--- config.mk ---
export PLATFORM = asap7
export DESIGN_NAME = serial_reg_loader
export DESIGN_NICKNAME = d
export VERILOG_FILES = /design/src/rtl/serial_reg_loader_pkg.sv /design/src/rtl/serial_reg_loader_uart_rx_byte.sv /design/src/rtl/serial_reg_loader.sv
export SDC_FILE = /design/constraint.sdc
export NUM_CORES = 1
export LEC_CHECK = 0
export ABC_AREA = 1
export BUFFER_PORTS_ARGS = -buffer_cell BUFx2_ASAP7_75t_R
export CAP_MARGIN = 25
export CORE_MARGIN = 1
export CORE_UTILIZATION = 25
export CORNER = TC
export CTS_CLUSTER_DIAMETER = 20
export DETAILED_ROUTE_END_ITERATION = 7
export SLEW_MARGIN = 20
export SYNTH_ARGS = -nofsm -noshare
export SYNTH_HDL_FRONTEND = slang
export SYNTH_SLANG_ARGS = --single-unit
export TNS_END_PERCENT = 100
--- constraint.sdc ---
# times in ps, capacitances in fF
create_clock -name clk -period 238 [get_ports clk]
set_input_delay 35.7 -clock clk [delete_from_list [all_inputs] [get_ports clk]]
set_output_delay 35.7 -clock clk [all_outputs]
set_load 2 [all_outputs]
--- src/rtl/serial_reg_loader_pkg.sv ---
// rtl/serial_reg_loader_pkg.sv - shared states, constants and divider helper for serial_reg_loader
// Contents: bit_state_t (receiver bit FSM), byte_state_t (address/data pairing),
//           OVERSAMPLE / SAMPLE_MID, calc_div() oversample tick divider.
package serial_reg_loader_pkg;

   localparam int OVERSAMPLE = 16;
   localparam int SAMPLE_MID = 8;

   typedef enum logic [2:0] {IDLE, START, DATA, PARITY, STOP} bit_state_t;
   typedef enum logic {EXPECT_ADDR, EXPECT_DATA} byte_state_t;

   // Clocks per oversample tick, truncated, never below 1.
   function automatic int calc_div(input int clkrate, input int baudrate);
      int d;
      d = clkrate / (baudrate * OVERSAMPLE);
      return (d < 1) ? 1 : d;
   endfunction

endpackage

--- src/rtl/serial_reg_loader_uart_rx_byte.sv ---
// rtl/serial_reg_loader_uart_rx_byte.sv - 16x oversampled serial byte receiver
// Ports: clk, rst_n (async active-low), rx (idle high)
//        byte_valid / byte_data : one-cycle pulse with the accepted byte
//        byte_err               : one-cycle pulse on bad stop bit (or parity)
//        busy                   : start-bit detect until stop-bit sample
//        tick                   : oversample tick, line_idle : IDLE with rx high
// Macro SERIAL_PARITY_EN selects 8E1 framing; default is 8N1.
module uart_rx_byte
   import serial_reg_loader_pkg::*;
#(
   parameter int CLKRATE  = 3_579_545,
   parameter int BAUDRATE = 9_600
) (
   input  logic       clk,
   input  logic       rst_n,
   input  logic       rx,
   output logic       byte_valid,
   output logic [7:0] byte_data,
   output logic       byte_err,
   output logic       busy,
   output logic       tick,
   output logic       line_idle
);

   localparam int DIV = calc_div(CLKRATE, BAUDRATE);
   localparam int DW  = $clog2(DIV + 1);

   logic [DW-1:0] div_cnt;
   logic          rx_meta;
   logic          rx_s;
   bit_state_t    state;
   logic [3:0]    os_cnt;
   logic [2:0]    bit_idx;
   logic [7:0]    shift;
   logic          brk;
   logic          frame_ok;

   always_ff @(posedge clk or negedge rst_n) begin
      if (!rst_n) begin
         rx_meta <= 1'b1;
         rx_s    <= 1'b1;
      end else begin
         rx_meta <= rx;
         rx_s    <= rx_meta;
      end
   end

   assign tick = (div_cnt == DW'(DIV - 1));

   always_ff @(posedge clk or negedge rst_n) begin
      if (!rst_n)
         div_cnt <= '0;
      else if (tick)
         div_cnt <= '0;
      else
         div_cnt <= div_cnt + 1'b1;
   end

`ifdef SERIAL_PARITY_EN
   logic par_bad;

   always_ff @(posedge clk or negedge rst_n) begin
      if (!rst_n)
         par_bad <= 1'b0;
      else if (state == PARITY && tick && os_cnt == 4'(OVERSAMPLE - 1))
         par_bad <= (^shift) ^ rx_s;   // even parity
   end

   assign frame_ok = rx_s & ~par_bad;
`else
   assign frame_ok = rx_s;
`endif

   assign line_idle = (state == IDLE) && rx_s;

   always_ff @(posedge clk or negedge rst_n) begin
      if (!rst_n) begin
         state      <= IDLE;
         os_cnt     <= '0;
         bit_idx    <= '0;
         shift      <= '0;
         brk        <= 1'b0;
         busy       <= 1'b0;
         byte_valid <= 1'b0;
         byte_err   <= 1'b0;
         byte_data  <= '0;
      end else begin
         byte_valid <= 1'b0;
         byte_err   <= 1'b0;
         case (state)
            IDLE: begin
               if (!rx_s) begin
                  state  <= START;
                  os_cnt <= '0;
                  busy   <= 1'b1;
               end
            end
            START: begin
               if (tick) begin
                  if (os_cnt == 4'(SAMPLE_MID - 1)) begin
                     os_cnt <= '0;
                     if (rx_s) begin
                        state <= IDLE;   // glitch, not a real start bit
                        busy  <= 1'b0;
                     end else begin
                        state   <= DATA;
                        bit_idx <= '0;
                     end
                  end else begin
                     os_cnt <= os_cnt + 4'd1;
                  end
               end
            end
            DATA: begin
               if (tick) begin
                  if (os_cnt == 4'(OVERSAMPLE - 1)) begin
                     os_cnt  <= '0;
                     shift   <= {rx_s, shift[7:1]};
                     bit_idx <= bit_idx + 3'd1;
                     if (bit_idx == 3'd7) begin
`ifdef SERIAL_PARITY_EN
                        state <= PARITY;
`else
                        state <= STOP;
`endif
                     end
                  end else begin
                     os_cnt <= os_cnt + 4'd1;
                  end
               end
            end
`ifdef SERIAL_PARITY_EN
            PARITY: begin
               if (tick) begin
                  if (os_cnt == 4'(OVERSAMPLE - 1)) begin
                     os_cnt <= '0;
                     state  <= STOP;
                  end else begin
                     os_cnt <= os_cnt + 4'd1;
                  end
               end
            end
`endif
            STOP: begin
               if (brk) begin
                  // Hold off until the line returns high so a break cannot retrigger.
                  if (rx_s) begin
                     brk   <= 1'b0;
                     state <= IDLE;
                  end
               end else if (tick) begin
                  if (os_cnt == 4'(OVERSAMPLE - 1)) begin
                     os_cnt <= '0;
                     busy   <= 1'b0;
                     if (frame_ok) begin
                        byte_valid <= 1'b1;
                        byte_data  <= shift;
                        state      <= IDLE;
                     end else begin
                        byte_err <= 1'b1;
                        if (rx_s)
                           state <= IDLE;
                        else
                           brk <= 1'b1;
                     end
                  end else begin
                     os_cnt <= os_cnt + 4'd1;
                  end
               end
            end
            default: state <= IDLE;
         endcase
      end
   end

endmodule

--- src/rtl/serial_reg_loader.sv ---
// rtl/serial_reg_loader.sv - serial (address, data) byte pairs to register-write strobes
// Ports: clk, rst_n (async active-low), rx (serial in, idle high)
//        reg_we / reg_addr / reg_data : one-cycle register write
//        frame_err                    : one-cycle pulse on framing/parity error
//        busy                         : receiver inside a frame
// Macro SERIAL_PARITY_EN selects 8E1 framing in the receiver; default is 8N1.
module serial_reg_loader
   import serial_reg_loader_pkg::*;
#(
   parameter int CLKRATE   = 3_579_545,
   parameter int BAUDRATE  = 9_600,
   parameter int IDLE_BITS = 20
) (
   input  logic       clk,
   input  logic       rst_n,
   input  logic       rx,
   output logic       reg_we,
   output logic [7:0] reg_addr,
   output logic [7:0] reg_data,
   output logic       frame_err,
   output logic       busy
);

   localparam int TO_LIMIT = IDLE_BITS * OVERSAMPLE;
   localparam int TW       = $clog2(TO_LIMIT + 1);

   logic          byte_valid;
   logic          byte_err;
   logic [7:0]    byte_data;
   logic          tick;
   logic          line_idle;
   byte_state_t   pair_state;
   logic [7:0]    addr_hold;
   logic [TW-1:0] idle_cnt;
   logic          timeout;

   uart_rx_byte #(
      .CLKRATE  (CLKRATE),
      .BAUDRATE (BAUDRATE)
   ) u_rx (
      .clk        (clk),
      .rst_n      (rst_n),
      .rx         (rx),
      .byte_valid (byte_valid),
      .byte_data  (byte_data),
      .byte_err   (byte_err),
      .busy       (busy),
      .tick       (tick),
      .line_idle  (line_idle)
   );

   assign timeout = (idle_cnt == TW'(TO_LIMIT));

   // Saturating idle-line counter; any start bit (line no longer idle) clears it.
   always_ff @(posedge clk or negedge rst_n) begin
      if (!rst_n)
         idle_cnt <= '0;
      else if (!line_idle)
         idle_cnt <= '0;
      else if (tick && !timeout)
         idle_cnt <= idle_cnt + 1'b1;
   end

   always_ff @(posedge clk or negedge rst_n) begin
      if (!rst_n) begin
         pair_state <= EXPECT_ADDR;
         addr_hold  <= '0;
         reg_we     <= 1'b0;
         reg_addr   <= '0;
         reg_data   <= '0;
         frame_err  <= 1'b0;
      end else begin
         reg_we    <= 1'b0;
         frame_err <= 1'b0;
         if (byte_err) begin
            frame_err  <= 1'b1;
            pair_state <= EXPECT_ADDR;
         end else if (byte_valid) begin
            if (pair_state == EXPECT_ADDR) begin
               addr_hold  <= byte_data;
               pair_state <= EXPECT_DATA;
            end else begin
               reg_we     <= 1'b1;
               reg_addr   <= addr_hold;
               reg_data   <= byte_data;
               pair_state <= EXPECT_ADDR;
            end
         end else if (timeout && pair_state == EXPECT_DATA) begin
            pair_state <= EXPECT_ADDR;   // drop the stale address silently
         end
      end
   end

endmodule

==> results.toml, run 1 <==
[sta]
worst-slew-pin-transition_ps = 68.83
fin_ws_ps = -28.09
post-route-period-util_pct = 111.8
timing.slew.headroom_pct = 78.49
rsz0062_at_grt = "yes"
setup_violations = 28
min_period_ps = 266.1
final_max_slew_viol_count = 0
final_hold_vio_count = 0
hold-worst-slack_ps = 3.946
max_freq_ghz = 3.758
clock-skew-final_ps = 3.926

[synth]
synth_area_per_cell_um2 = 0.1469
netlist_instances = 384
synth-seq-area-share_pct = 49.04
synth_seq_cells = 73
synth_largest_area_cell = "DFFASRHQNx1_ASAP7_75t_R"
post_synth_main_area_contributors = "DFFASRHQNx1_ASAP7_75t_R 49%, NOR2x1_ASAP7_75t_R 7.6%, OAI21x1_ASAP7_75t_R 6.4%"
yosysTopAreaCellShare_pct = 49.04
post_synthesis_cell_area_um2 = 56.43
synth.yosys.warnings = 1
post_synth_num_cell_types = 33

[flow_run]
timing.max_cap.violations = 0

[pwr]
report.power.total_uw = 472.0
power_leakage_nw = 69.21
p_per_area_nw_per_um2 = 6321
peakVddDrop_mv = 2.635

[global_route]
groute.usage.overall_pct = 4.337
first_global_vias = 3583
grt_pass1_wl_um = 1634
globalRoute.totalOverflow = 0
grt_start_max_net_pins = 34

[cts]
cts_buffers = 9
cts.sinks = 73
clock-root-buffer = "BUFx4_ASAP7_75t_R"
ctsLongestPathBuffers = 2
cts_tree = "done"
cts-htree-levels = 3
worst_skew_pair.late_latency_ps = 64
cts.clk_slew.worst_paths_ps = 24

[critical_path]
worstSetupPathType = "reg2reg"
worst_setup_path_start_kind = "flip-flop"
timing.critical_path.slowest_stage_cell = "DFFASRHQNx1_ASAP7_75t_R"
chain_of_cells_forming_the_critical_path = "NAND2x2 > NOR3x2 > INVx4 > OA21x2 > NAND2x2 > OR2x6 > OAI21x1"
critical_path_required_ps = 284
cpMostUsedCell = "NAND2x2_ASAP7_75t_R"
ff2ff_setup_slack_ps = -28
worst-path-max-fanout = 4
arrival_ps = 312
critical-path-max-stage-delay_ps = 82
worst_setup_path_end_kind = "flip-flop"

[floorplan]
chipHeight_um = 17.02
design.die.area_um2 = 289.8
floorplan.initialDensity_pct = 25.40
rows = 55
horizontal_extent_of_the_die_um = 17.02
core_area_um2 = 222.1
io_pins = 22

[run_status]
violations = "setup timing"
status = "finished, violations left"

[drt]
routed_length_per_placed_instance_um = 1.361
detail_route.iter0.violations = 55
m3RoutedLength_um = 461
vias_per_cell = 5.279
drt_pre_antenna_iters = 4
detail_route.wirelength_um = 928
route.detailed.drc = 0
m2_length_um = 372
dr_wl_m4_um = 83
antenna_left = 0
vias = 3600

[hold_path]
hp-class = "in2async"

[placed_design]
preCtsSetupSlack_ps = -30.14
gp_congestion = 0.5443
dp_hpwl_um = 677.9
place.port_buffers = 21
place_inst = 642

[final_layout]
finish.net_count = 570
antenna_cells_inserted = 0
final_layout_size_suffix_gt1_share_pct = 33.92
layout-area-overhead-vs-synth_pct = 32.32
final_cell_count_without_fillers = 682
routing by layer:
metal	part of all wire, %	vias to the layer above	track usage [%]
M6	0	0	0
M2	40	1978	9.746
M7	0	-	0
M3	50	117	8.685
M5	1.1	0	0.8513
M1	-	1498	-
M4	8.9	7	1.931
sequential cells by signal, summed over array words and instances (netlist names), 3 cells and up:
| name | flops |
|---|---|
| u_rx.shift | 8 |
| u_rx.state | 3 |
| u_rx.byte_data | 8 |
| reg_data | 8 |
| idle_cnt | 9 |
| u_rx.os_cnt | 4 |
| u_rx.bit_idx | 3 |
| u_rx.div_cnt | 5 |
| addr_hold | 8 |
| reg_addr | 8 |
Yosys cell counts:
cell type	number
NOR3x1_ASAP7_75t_R	4
OR2x6_ASAP7_75t_R	1
AO21x1_ASAP7_75t_R	40
TIEHIx1_ASAP7_75t_R	1
INVx1_ASAP7_75t_R	54
OR3x1_ASAP7_75t_R	9
AND3x2_ASAP7_75t_R	1
NAND2x2_ASAP7_75t_R	6
NOR3x2_ASAP7_75t_R	1
OA21x2_ASAP7_75t_R	14
INVx3_ASAP7_75t_R	1
DFFASRHQNx1_ASAP7_75t_R	73
AND2x2_ASAP7_75t_R	3
NAND3x2_ASAP7_75t_R	1
XNOR2x2_ASAP7_75t_R	2
AOI21x1_ASAP7_75t_R	4
XOR2x2_ASAP7_75t_R	5
NAND3x1_ASAP7_75t_R	10
OAI21x1_ASAP7_75t_R	31
AO21x2_ASAP7_75t_R	2
AND2x4_ASAP7_75t_R	1
INVx2_ASAP7_75t_R	6
NAND2x1_ASAP7_75t_R	34
BUFx8_ASAP7_75t_R	1
AND3x1_ASAP7_75t_R	10
OR2x2_ASAP7_75t_R	1
BUFx4f_ASAP7_75t_R	1
BUFx2_ASAP7_75t_R	8
NOR2x2_ASAP7_75t_R	3
INVx4_ASAP7_75t_R	1
NOR2x1_ASAP7_75t_R	49
AND4x1_ASAP7_75t_R	2
BUFx6f_ASAP7_75t_R	4
metrics by stage:
step                      TNS, ps  utilization (%)  area, um^2
final                      -395.2            33.61       74.66
after detailed placement   -516.1            31.26       69.44
after global routing       -708.6            33.61       74.66
after global placement     -410.6            31.26       69.44
after CTS                  -349.7            33.42       74.24
after floorplan            -568.0                -       59.72
layout by cell type (no fill, tap or decap), drive strengths merged:
| cell type | netlist | final |
|---|---|---|
| BUF | 14 | 124 |
| DFFASRHQN | 73 | 73 |
| TIEHI | 1 | 73 |
| INV | 62 | 67 |
| NOR2 | 52 | 52 |
| AO21 | 42 | 42 |
| NAND2 | 40 | 41 |
| OAI21 | 31 | 31 |
| OA21 | 14 | 14 |
| AND3 | 11 | 11 |
| NAND3 | 11 | 11 |
| OR3 | 9 | 9 |
| XOR2 | 5 | 5 |
| NOR3 | 5 | 5 |
| AOI21 | 4 | 4 |
| AND2 | 4 | 4 |
| XNOR2 | 2 | 2 |
| AND4 | 2 | 2 |
| OR2 | 2 | 2 |
layout make-up:
class	instances	area (um^2)
fillers	1020	147.5
flip-flops and latches	73	27.67
multi-input cells	235	25.38
repair buffers	113	10.51
well taps	110	3.208
tie cells	73	3.193
inverters	62	2.945
clock buffers	11	1.298
clock inverters	5	0.4520
report_power, final:
group	switching (mW)	internal, mW
clock network	0.135	0.110
logic	0.0175	0.00345
registers	0.000476	0.205
worst paths after layout:
kind / start / end / depth (start not counted)
min: rst_n / u_rx.rx_meta / 3
max in group asynchronous: rst_n / u_rx.state[2] / 4
max reg2reg: u_rx.state[1] / u_rx.os_cnt[0] / 7
min in group clk: rx / u_rx.rx_meta / 4
max: u_rx.state[1] / u_rx.os_cnt[0] / 7
min reg2reg: u_rx.rx_meta / u_rx.frame_ok / 1
cells by family after synthesis:
family	synth area share, %
other	0.07752
AOI/OAI and AO/OA	16.33
DFF	49.04
and+or+nand+nor	24.88
buffers and inverters	7.674
xor gates and xnor gates	1.990
timing repair:
item                                   in CTS  in global routing
resized for setup                          20                  2
cloned                                      1                  0
setup buffers                              14                  3
pin swaps                                  19                 12
hold buffers                                5                  1
endpoints found under the hold margin      17                  1
setup endpoints to repair                  34                 36
worst max-delay path: cells and delay by family (launching register included):
kind,cells,cell delay [ps]
simple gates,4,109
flops,1,82
compound gates,2,42
buf+inv,1,12
(Power assumes the default switching activity.)
==> run 2: changes to the inputs <==
--- a/config.mk
+++ b/config.mk
@@ -5,7 +5,7 @@
 export SDC_FILE = /design/constraint.sdc
 export NUM_CORES = 1
 export LEC_CHECK = 0
-export ABC_AREA = 1
+export ABC_AREA = 0
 export BUFFER_PORTS_ARGS = -buffer_cell BUFx2_ASAP7_75t_R
 export CAP_MARGIN = 25
 export CORE_MARGIN = 1
==> run 2 against run 1 <==
The flow still finishes with violations (setup timing); maximum frequency fell by 4.1%; power fell by 0.20%; core utilization fell by 0.98 points; critical path type unchanged; largest power group unchanged.
==> results.toml, run 2 <==
[drt]
vias = 3643
detail_route.wirelength_um = 923
antenna_left = 0
route.detailed.drc = 0
routed_length_per_placed_instance_um = 1.513
vias_per_cell = 5.972
drt_pre_antenna_iters = 2
detail_route.iter0.violations = 135

[sta]
final_hold_vio_count = 0
min_period_ps = 277.5
post-route-period-util_pct = 116.6
setup_violations = 35
rsz0062_at_grt = "yes"
max_freq_ghz = 3.604
fin_setup_tns_ps = -772.4
fin_ws_ps = -39.49
clock-skew-final_ps = 4.129
timing.slew.headroom_pct = 51.00
hold-worst-slack_ps = 7.675
worst-slew-pin-transition_ps = 156.8
final_max_slew_viol_count = 0

[synth]
synth_largest_area_cell = "DFFASRHQNx1_ASAP7_75t_R"
post_synth_main_area_contributors = "DFFASRHQNx1_ASAP7_75t_R 52%, AND2x2_ASAP7_75t_R 6.1%, AOI21x1_ASAP7_75t_R 5.7%"
synth.yosys.warnings = 1
post_synth_num_cell_types = 27
post_synth_most_frequent_cells = "73 x DFFASRHQNx1_ASAP7_75t_R, 46 x INVx1_ASAP7_75t_R, 37 x AND2x2_ASAP7_75t_R"
synth-seq-area-share_pct = 52.36
post_synthesis_cell_area_um2 = 52.85
synth_area_per_cell_um2 = 0.1501
netlist_instances = 352
synth_top_flop_cell = "DFFASRHQNx1_ASAP7_75t_R"
ys_async_sr_fraction_pct = 100.0
synthMostInstantiatedCell = "DFFASRHQNx1_ASAP7_75t_R"
synth_seq_cells = 73
yosysTopAreaCellShare_pct = 52.36

[critical_path]
worstSetupPathType = "reg2reg"
worst-path-max-fanout = 3
chain_of_cells_forming_the_critical_path = "OR4x1 > OR5x1 > BUFx3 > AO22x1 > OR3x1 > AO32x1"
critical_path_required_ps = 298
timing.critical_path.slowest_stage_cell = "DFFASRHQNx1_ASAP7_75t_R"
worst_setup_path_end_kind = "flip-flop"
worst_path_dominant_cell_family = "simple AND/OR/NAND/NOR gates"
critical-path-max-stage-delay_ps = 63
worst_setup_path_start_kind = "flip-flop"
arrival_ps = 337
worst-path-buf-inv = 1

[placed_design]
gp_congestion = 0.5360
place.port_buffers = 21
dp_hpwl_um = 662.3
detailed_place.area_um2 = 64.04

[final_layout]
finish.instance_area_um2 = 67.58
largest_register_ff_count = 9
finish.utilization_pct = 32.63
finish.net_count = 502
top_reg_by_flops = "idle_cnt"
mostFrequentLayoutCells = "73 x DFFASRHQNx1_ASAP7_75t_R, 73 x TIEHIx1_ASAP7_75t_R, 46 x INVx1_ASAP7_75t_R"
final_layout_size_suffix_gt1_share_pct = 37.90
layout-area-overhead-vs-synth_pct = 27.86
fillCellCount = 929
antenna_cells_inserted = 0

[pwr]
report.power.total_uw = 471.1
peakVddDrop_mv = 2.706
power_switching_uw = 162.5
power.sequential.fraction_pct = 43.6
pwr-share-clk_pct = 52.1
internal_power_uw = 308.5
p_per_area_nw_per_um2 = 6970
power_switching_share_pct = 34.50
power.share.combinational_pct = 4.3
power_leakage_nw = 60.25

[flow_run]
timing.max_cap.violations = 0

[hold_path]
hp-class = "in2async"

[global_route]
groute.usage.overall_pct = 4.220
grt_pass1_wl_um = 1536
first_global_vias = 3366
globalRoute.totalOverflow = 0
grt_start_max_net_pins = 74

[run_status]
violations = "setup timing"
status = "finished, violations left"

[cts]
cts_buffers = 9
cts_tree = "done"
cts.clk_slew.worst_paths_ps = 25
cts.sinks = 73
clock-root-buffer = "BUFx4_ASAP7_75t_R"
ctsLongestPathBuffers = 2
worst_skew_pair.late_latency_ps = 65
cts-htree-levels = 3

[floorplan]
io_pins = 22
chipHeight_um = 16.54
design.die.area_um2 = 273.5
rows = 53
horizontal_extent_of_the_die_um = 16.54
core_area_um2 = 207.1
floorplan.initialDensity_pct = 25.52
[run 2: final cells by class]
cell class | count | area [um^2] | share of cell area, %
Clock buffer | 10 | 1.123 | 1.661
Multi-Input combinational cell | 217 | 22.50 | 33.29
Clock inverter | 6 | 0.8019 | 1.187
Tie cell | 73 | 3.193 | 4.725
Timing Repair Buffer | 79 | 7.188 | 10.64
Inverter | 46 | 2.012 | 2.977
Sequential cell | 73 | 27.67 | 40.95
Tap cell | 106 | 3.091 | 4.574
[run 2: final timing paths]
check                          startpoint         endpoint  slack [ps]  cells past startpoint
hold / removal                      rst_n  u_rx.bit_idx[1]           8                      3
setup reg to reg           u_rx.os_cnt[0]    u_rx.state[2]         -39                      6
hold reg to reg              u_rx.rx_meta    u_rx.frame_ok          46                      1
setup / recovery           u_rx.os_cnt[0]    u_rx.state[2]         -39                      6
min in group clk                       rx     u_rx.rx_meta          20                      4
max in group asynchronous           rst_n     u_rx.rx_meta         170                      3
[run 2: logic make-up (layout without fill, tap and decap cells)]
group | count (synthesis) | in the layout | share of synthesized area (%)
other cells | 1 | 73 | 0.08276
compound gates | 93 | 93 | 19.59
flops | 73 | 73 | 52.36
simple gates | 118 | 118 | 20.25
xor+xnor | 6 | 6 | 1.821
buf+inv | 61 | 141 | 5.903
[run 2: stage by stage]
stage	setup slack, ps	cells
after detailed placement	-46.71	583
after global routing	-51.57	610
after CTS	-41.72	606
after global placement	-42.74	583
after floorplan	-65.10	424
final	-39.49	610
[run 2: what timing repair did]
item,4_1_cts,5_1_grt
hold endpoints to repair,15,1
endpoints found under the setup margin,36,38
setup buffers,4,3
resized for setup,2,11
pin swaps,10,11
hold buffers,3,1
cloned,0,1
[run 2: worst reg2reg max path, stage delays in order (launching register included)]
cell,delay [ps]
DFFASRHQNx1_ASAP7_75t_R,63
OR4x1_ASAP7_75t_R,45
OR5x1_ASAP7_75t_R,45
BUFx3_ASAP7_75t_R,26
AO22x1_ASAP7_75t_R,26
OR3x1_ASAP7_75t_R,34
AO32x1_ASAP7_75t_R,34
[run 2: power groups by stage]
stage          clock (mW)  combinational (mW)  sequential (mW)
2_1_floorplan           0              0.0103            0.212
3_3_place_gp            0              0.0190            0.212
3_5_place_dp            0              0.0191            0.212
4_1_cts             0.251              0.0199            0.205
5_1_grt             0.264              0.0223            0.205
6_report            0.245              0.0204            0.205
[run 2: layer usage]
layer / vias to the layer above / wire length (um) / global-route usage [%]
M1: 1395 / - / -
M2: 2090 / 377 / 9.449
M3: 141 / 469 / 8.264
M4: 17 / 54 / 1.773
M5: 0 / 21 / 1.223
M6: 0 / 0 / 0
M7: - / 0 / 0
==> run 3: changes to the inputs <==
--- a/config.mk
+++ b/config.mk
@@ -6,7 +6,7 @@
 export NUM_CORES = 1
 export LEC_CHECK = 0
 export ABC_AREA = 0
-export BUFFER_PORTS_ARGS = -buffer_cell BUFx2_ASAP7_75t_R
+export BUFFER_PORTS_ARGS = -buffer_cell BUFx4_ASAP7_75t_R
 export CAP_MARGIN = 25
 export CORE_MARGIN = 1
 export CORE_UTILIZATION = 25
==> constraint.sdc (replaced) <==
# times in ps, capacitances in fF
create_clock -name clk -period 334 [get_ports clk]
set_input_delay 50.1 -clock clk [delete_from_list [all_inputs] [get_ports clk]]
set_output_delay 50.1 -clock clk [all_outputs]
set_load 2 [all_outputs]
==> run 3 against run 2 <==
The flow now finishes without violations; final cell count decreased by 7.4%; sequential power shrank 29%; clock skew grew 1.0 ps; flip-flop and latch count unchanged; die area did not move; wire length fell by 3.8%; critical path type unchanged; largest power group unchanged; highest routed layer unchanged.
==> results.toml, run 3 (same netlist as run 2, synthesis figures left out) <==
[run_status]
status = "completed"

[critical_path]
worstSetupPathType = "reg2reg"
worst_setup_path_start_kind = "flip-flop"
worst_path_dominant_cell_family = "simple AND/OR/NAND/NOR gates"
chain_of_cells_forming_the_critical_path = "OR4x1 > OR5x1 > OR5x1 > AND2x2 > AOI21x1"
worst-path-buf-inv = 0
worst_setup_path_end_kind = "flip-flop"
arrival_ps = 353
critical_path_required_ps = 381
cpMostUsedCell = "OR5x1_ASAP7_75t_R"
worst-path-max-fanout = 8
critical-path-max-stage-delay_ps = 73
timing.critical_path.slowest_stage_cell = "OR5x1_ASAP7_75t_R"

[drt]
antenna_left = 0
detail_route.wirelength_um = 888
routed_length_per_placed_instance_um = 1.572
drt_pre_antenna_iters = 4
vias_per_cell = 5.931
detail_route.iter0.violations = 66
route.detailed.drc = 0
vias = 3351

[sta]
min_period_ps = 306.7
post-route-period-util_pct = 91.84
max_freq_ghz = 3.260
timing.slew.headroom_pct = 43.28
clock-skew-final_ps = 5.176
final_hold_vio_count = 0
rsz0062_at_grt = "no"
setup_violations = 0
fin_ws_ps = 27.25
final_max_slew_viol_count = 0
fin_setup_tns_ps = 0
worst-slew-pin-transition_ps = 181.5

[floorplan]
floorplan.initialDensity_pct = 25.52
core_area_um2 = 207.1
horizontal_extent_of_the_die_um = 16.54
io_pins = 22
rows = 53
chipHeight_um = 16.54
design.die.area_um2 = 273.5

[final_layout]
multi_input_comb_area_um2 = 22.02
layout-area-overhead-vs-synth_pct = 19.45
mostFrequentLayoutCells = "73 x DFFASRHQNx1_ASAP7_75t_R, 73 x TIEHIx1_ASAP7_75t_R, 46 x INVx1_ASAP7_75t_R"
final_layout_size_suffix_gt1_share_pct = 30.28
fillCellCount = 927
largest_register_ff_count = 9
final-seq-area_um2 = 27.67
finish.net_count = 457
finish.instance_area_um2 = 63.13
top_reg_by_flops = "idle_cnt"
antenna_cells_inserted = 0

[cts]
cts-htree-levels = 3
cts.clk_slew.worst_paths_ps = 27
cts_tree = "done"
worst_skew_pair.late_latency_ps = 66
cts_buffers = 9
cts.sinks = 73
clock-root-buffer = "BUFx4_ASAP7_75t_R"
ctsLongestPathBuffers = 2

[placed_design]
preCtsSetupSlack_ps = 25.86
gp_congestion = 0.5520
detailed_place.area_um2 = 61.18
place.port_buffers = 21
dp_hpwl_um = 643.1

[global_route]
groute.usage.overall_pct = 4.199
grt_start_max_net_pins = 64
globalRoute.totalOverflow = 0
first_global_vias = 3131
grt_pass1_wl_um = 1497

[pwr]
peakVddDrop_mv = 1.625
power_leakage_nw = 50.68
internal_power_uw = 209.9
p_per_area_nw_per_um2 = 5283
power.share.combinational_pct = 4.2
pwr-share-clk_pct = 52.1
power.sequential.fraction_pct = 43.7
power_switching_uw = 123.6
power_switching_share_pct = 37.06

[flow_run]
timing.max_cap.violations = 0

[hold_path]
hp-class = "in2async"
==> run 3: worst reg2reg max path: cells and delay by family, from the launching register on <==
| kind | cells | stage delay [ps] |
|---|---|---|
| flip-flops | 1 | 64 |
| AND/OR/NAND/NOR | 4 | 213 |
| AO/OA/AOI/OAI | 1 | 12 |
==> run 3: power groups by stage <==
stage,combinational (mW),sequential (mW),clock (mW)
2_1_floorplan,0.00734,0.151,0
3_3_place_gp,0.0135,0.151,0
3_5_place_dp,0.0136,0.151,0
4_1_cts,0.0138,0.146,0.177
5_1_grt,0.0154,0.146,0.185
6_report,0.0139,0.146,0.174
==> run 3: repair_timing <==
item	in CTS	in global routing
endpoints found under the setup margin	0	0
hold buffers	1	0
resized for setup	0	0
endpoints found under the hold margin	1	0
setup buffers	0	0
==> run 3: per-layer routing <==
metal	vias to the layer above	track usage (%)	routed length, um
M7	-	0	0
M6	0	0	0
M5	0	1.515	22
M4	21	1.632	56
M3	126	7.994	438
M2	1898	9.532	370
M1	1306	-	-
==> run 3: worst paths after layout <==
kind | cells past startpoint | from | endpoint | slack [ps]
max | 5 | u_rx.os_cnt[3] | u_rx.byte_data[1] | 27
max reg2reg | 5 | u_rx.os_cnt[3] | u_rx.byte_data[1] | 27
max in group asynchronous | 2 | rst_n | frame_err | 219
min | 1 | rst_n | u_rx.bit_idx[0] | 4
min in group clk | 2 | rx | u_rx.rx_meta | 5
min reg2reg | 1 | u_rx.rx_meta | u_rx.frame_ok | 46
==> run 3: stage by stage <==
stage	std cells	hold WS, ps	power [mW]	utilization [%]
after floorplan	424	23.43	0.1583	-
after global placement	548	46.86	0.1645	29.54
after detailed placement	548	47.34	0.1646	29.54
after CTS	565	2.496	0.3372	30.48
after global routing	565	0.06354	0.3461	30.48
final	565	3.755	0.3335	30.48
==> run 3: final cells by class <==
type | count | area share, %
Sequential cell | 73 | 43.83
Multi-Input combinational cell | 217 | 34.87
Timing Repair Buffer | 34 | 5.173
Tie cell | 73 | 5.058
Tap cell | 106 | 4.896
Inverter | 46 | 3.187
Clock inverter | 7 | 1.524
Clock buffer | 9 | 1.455
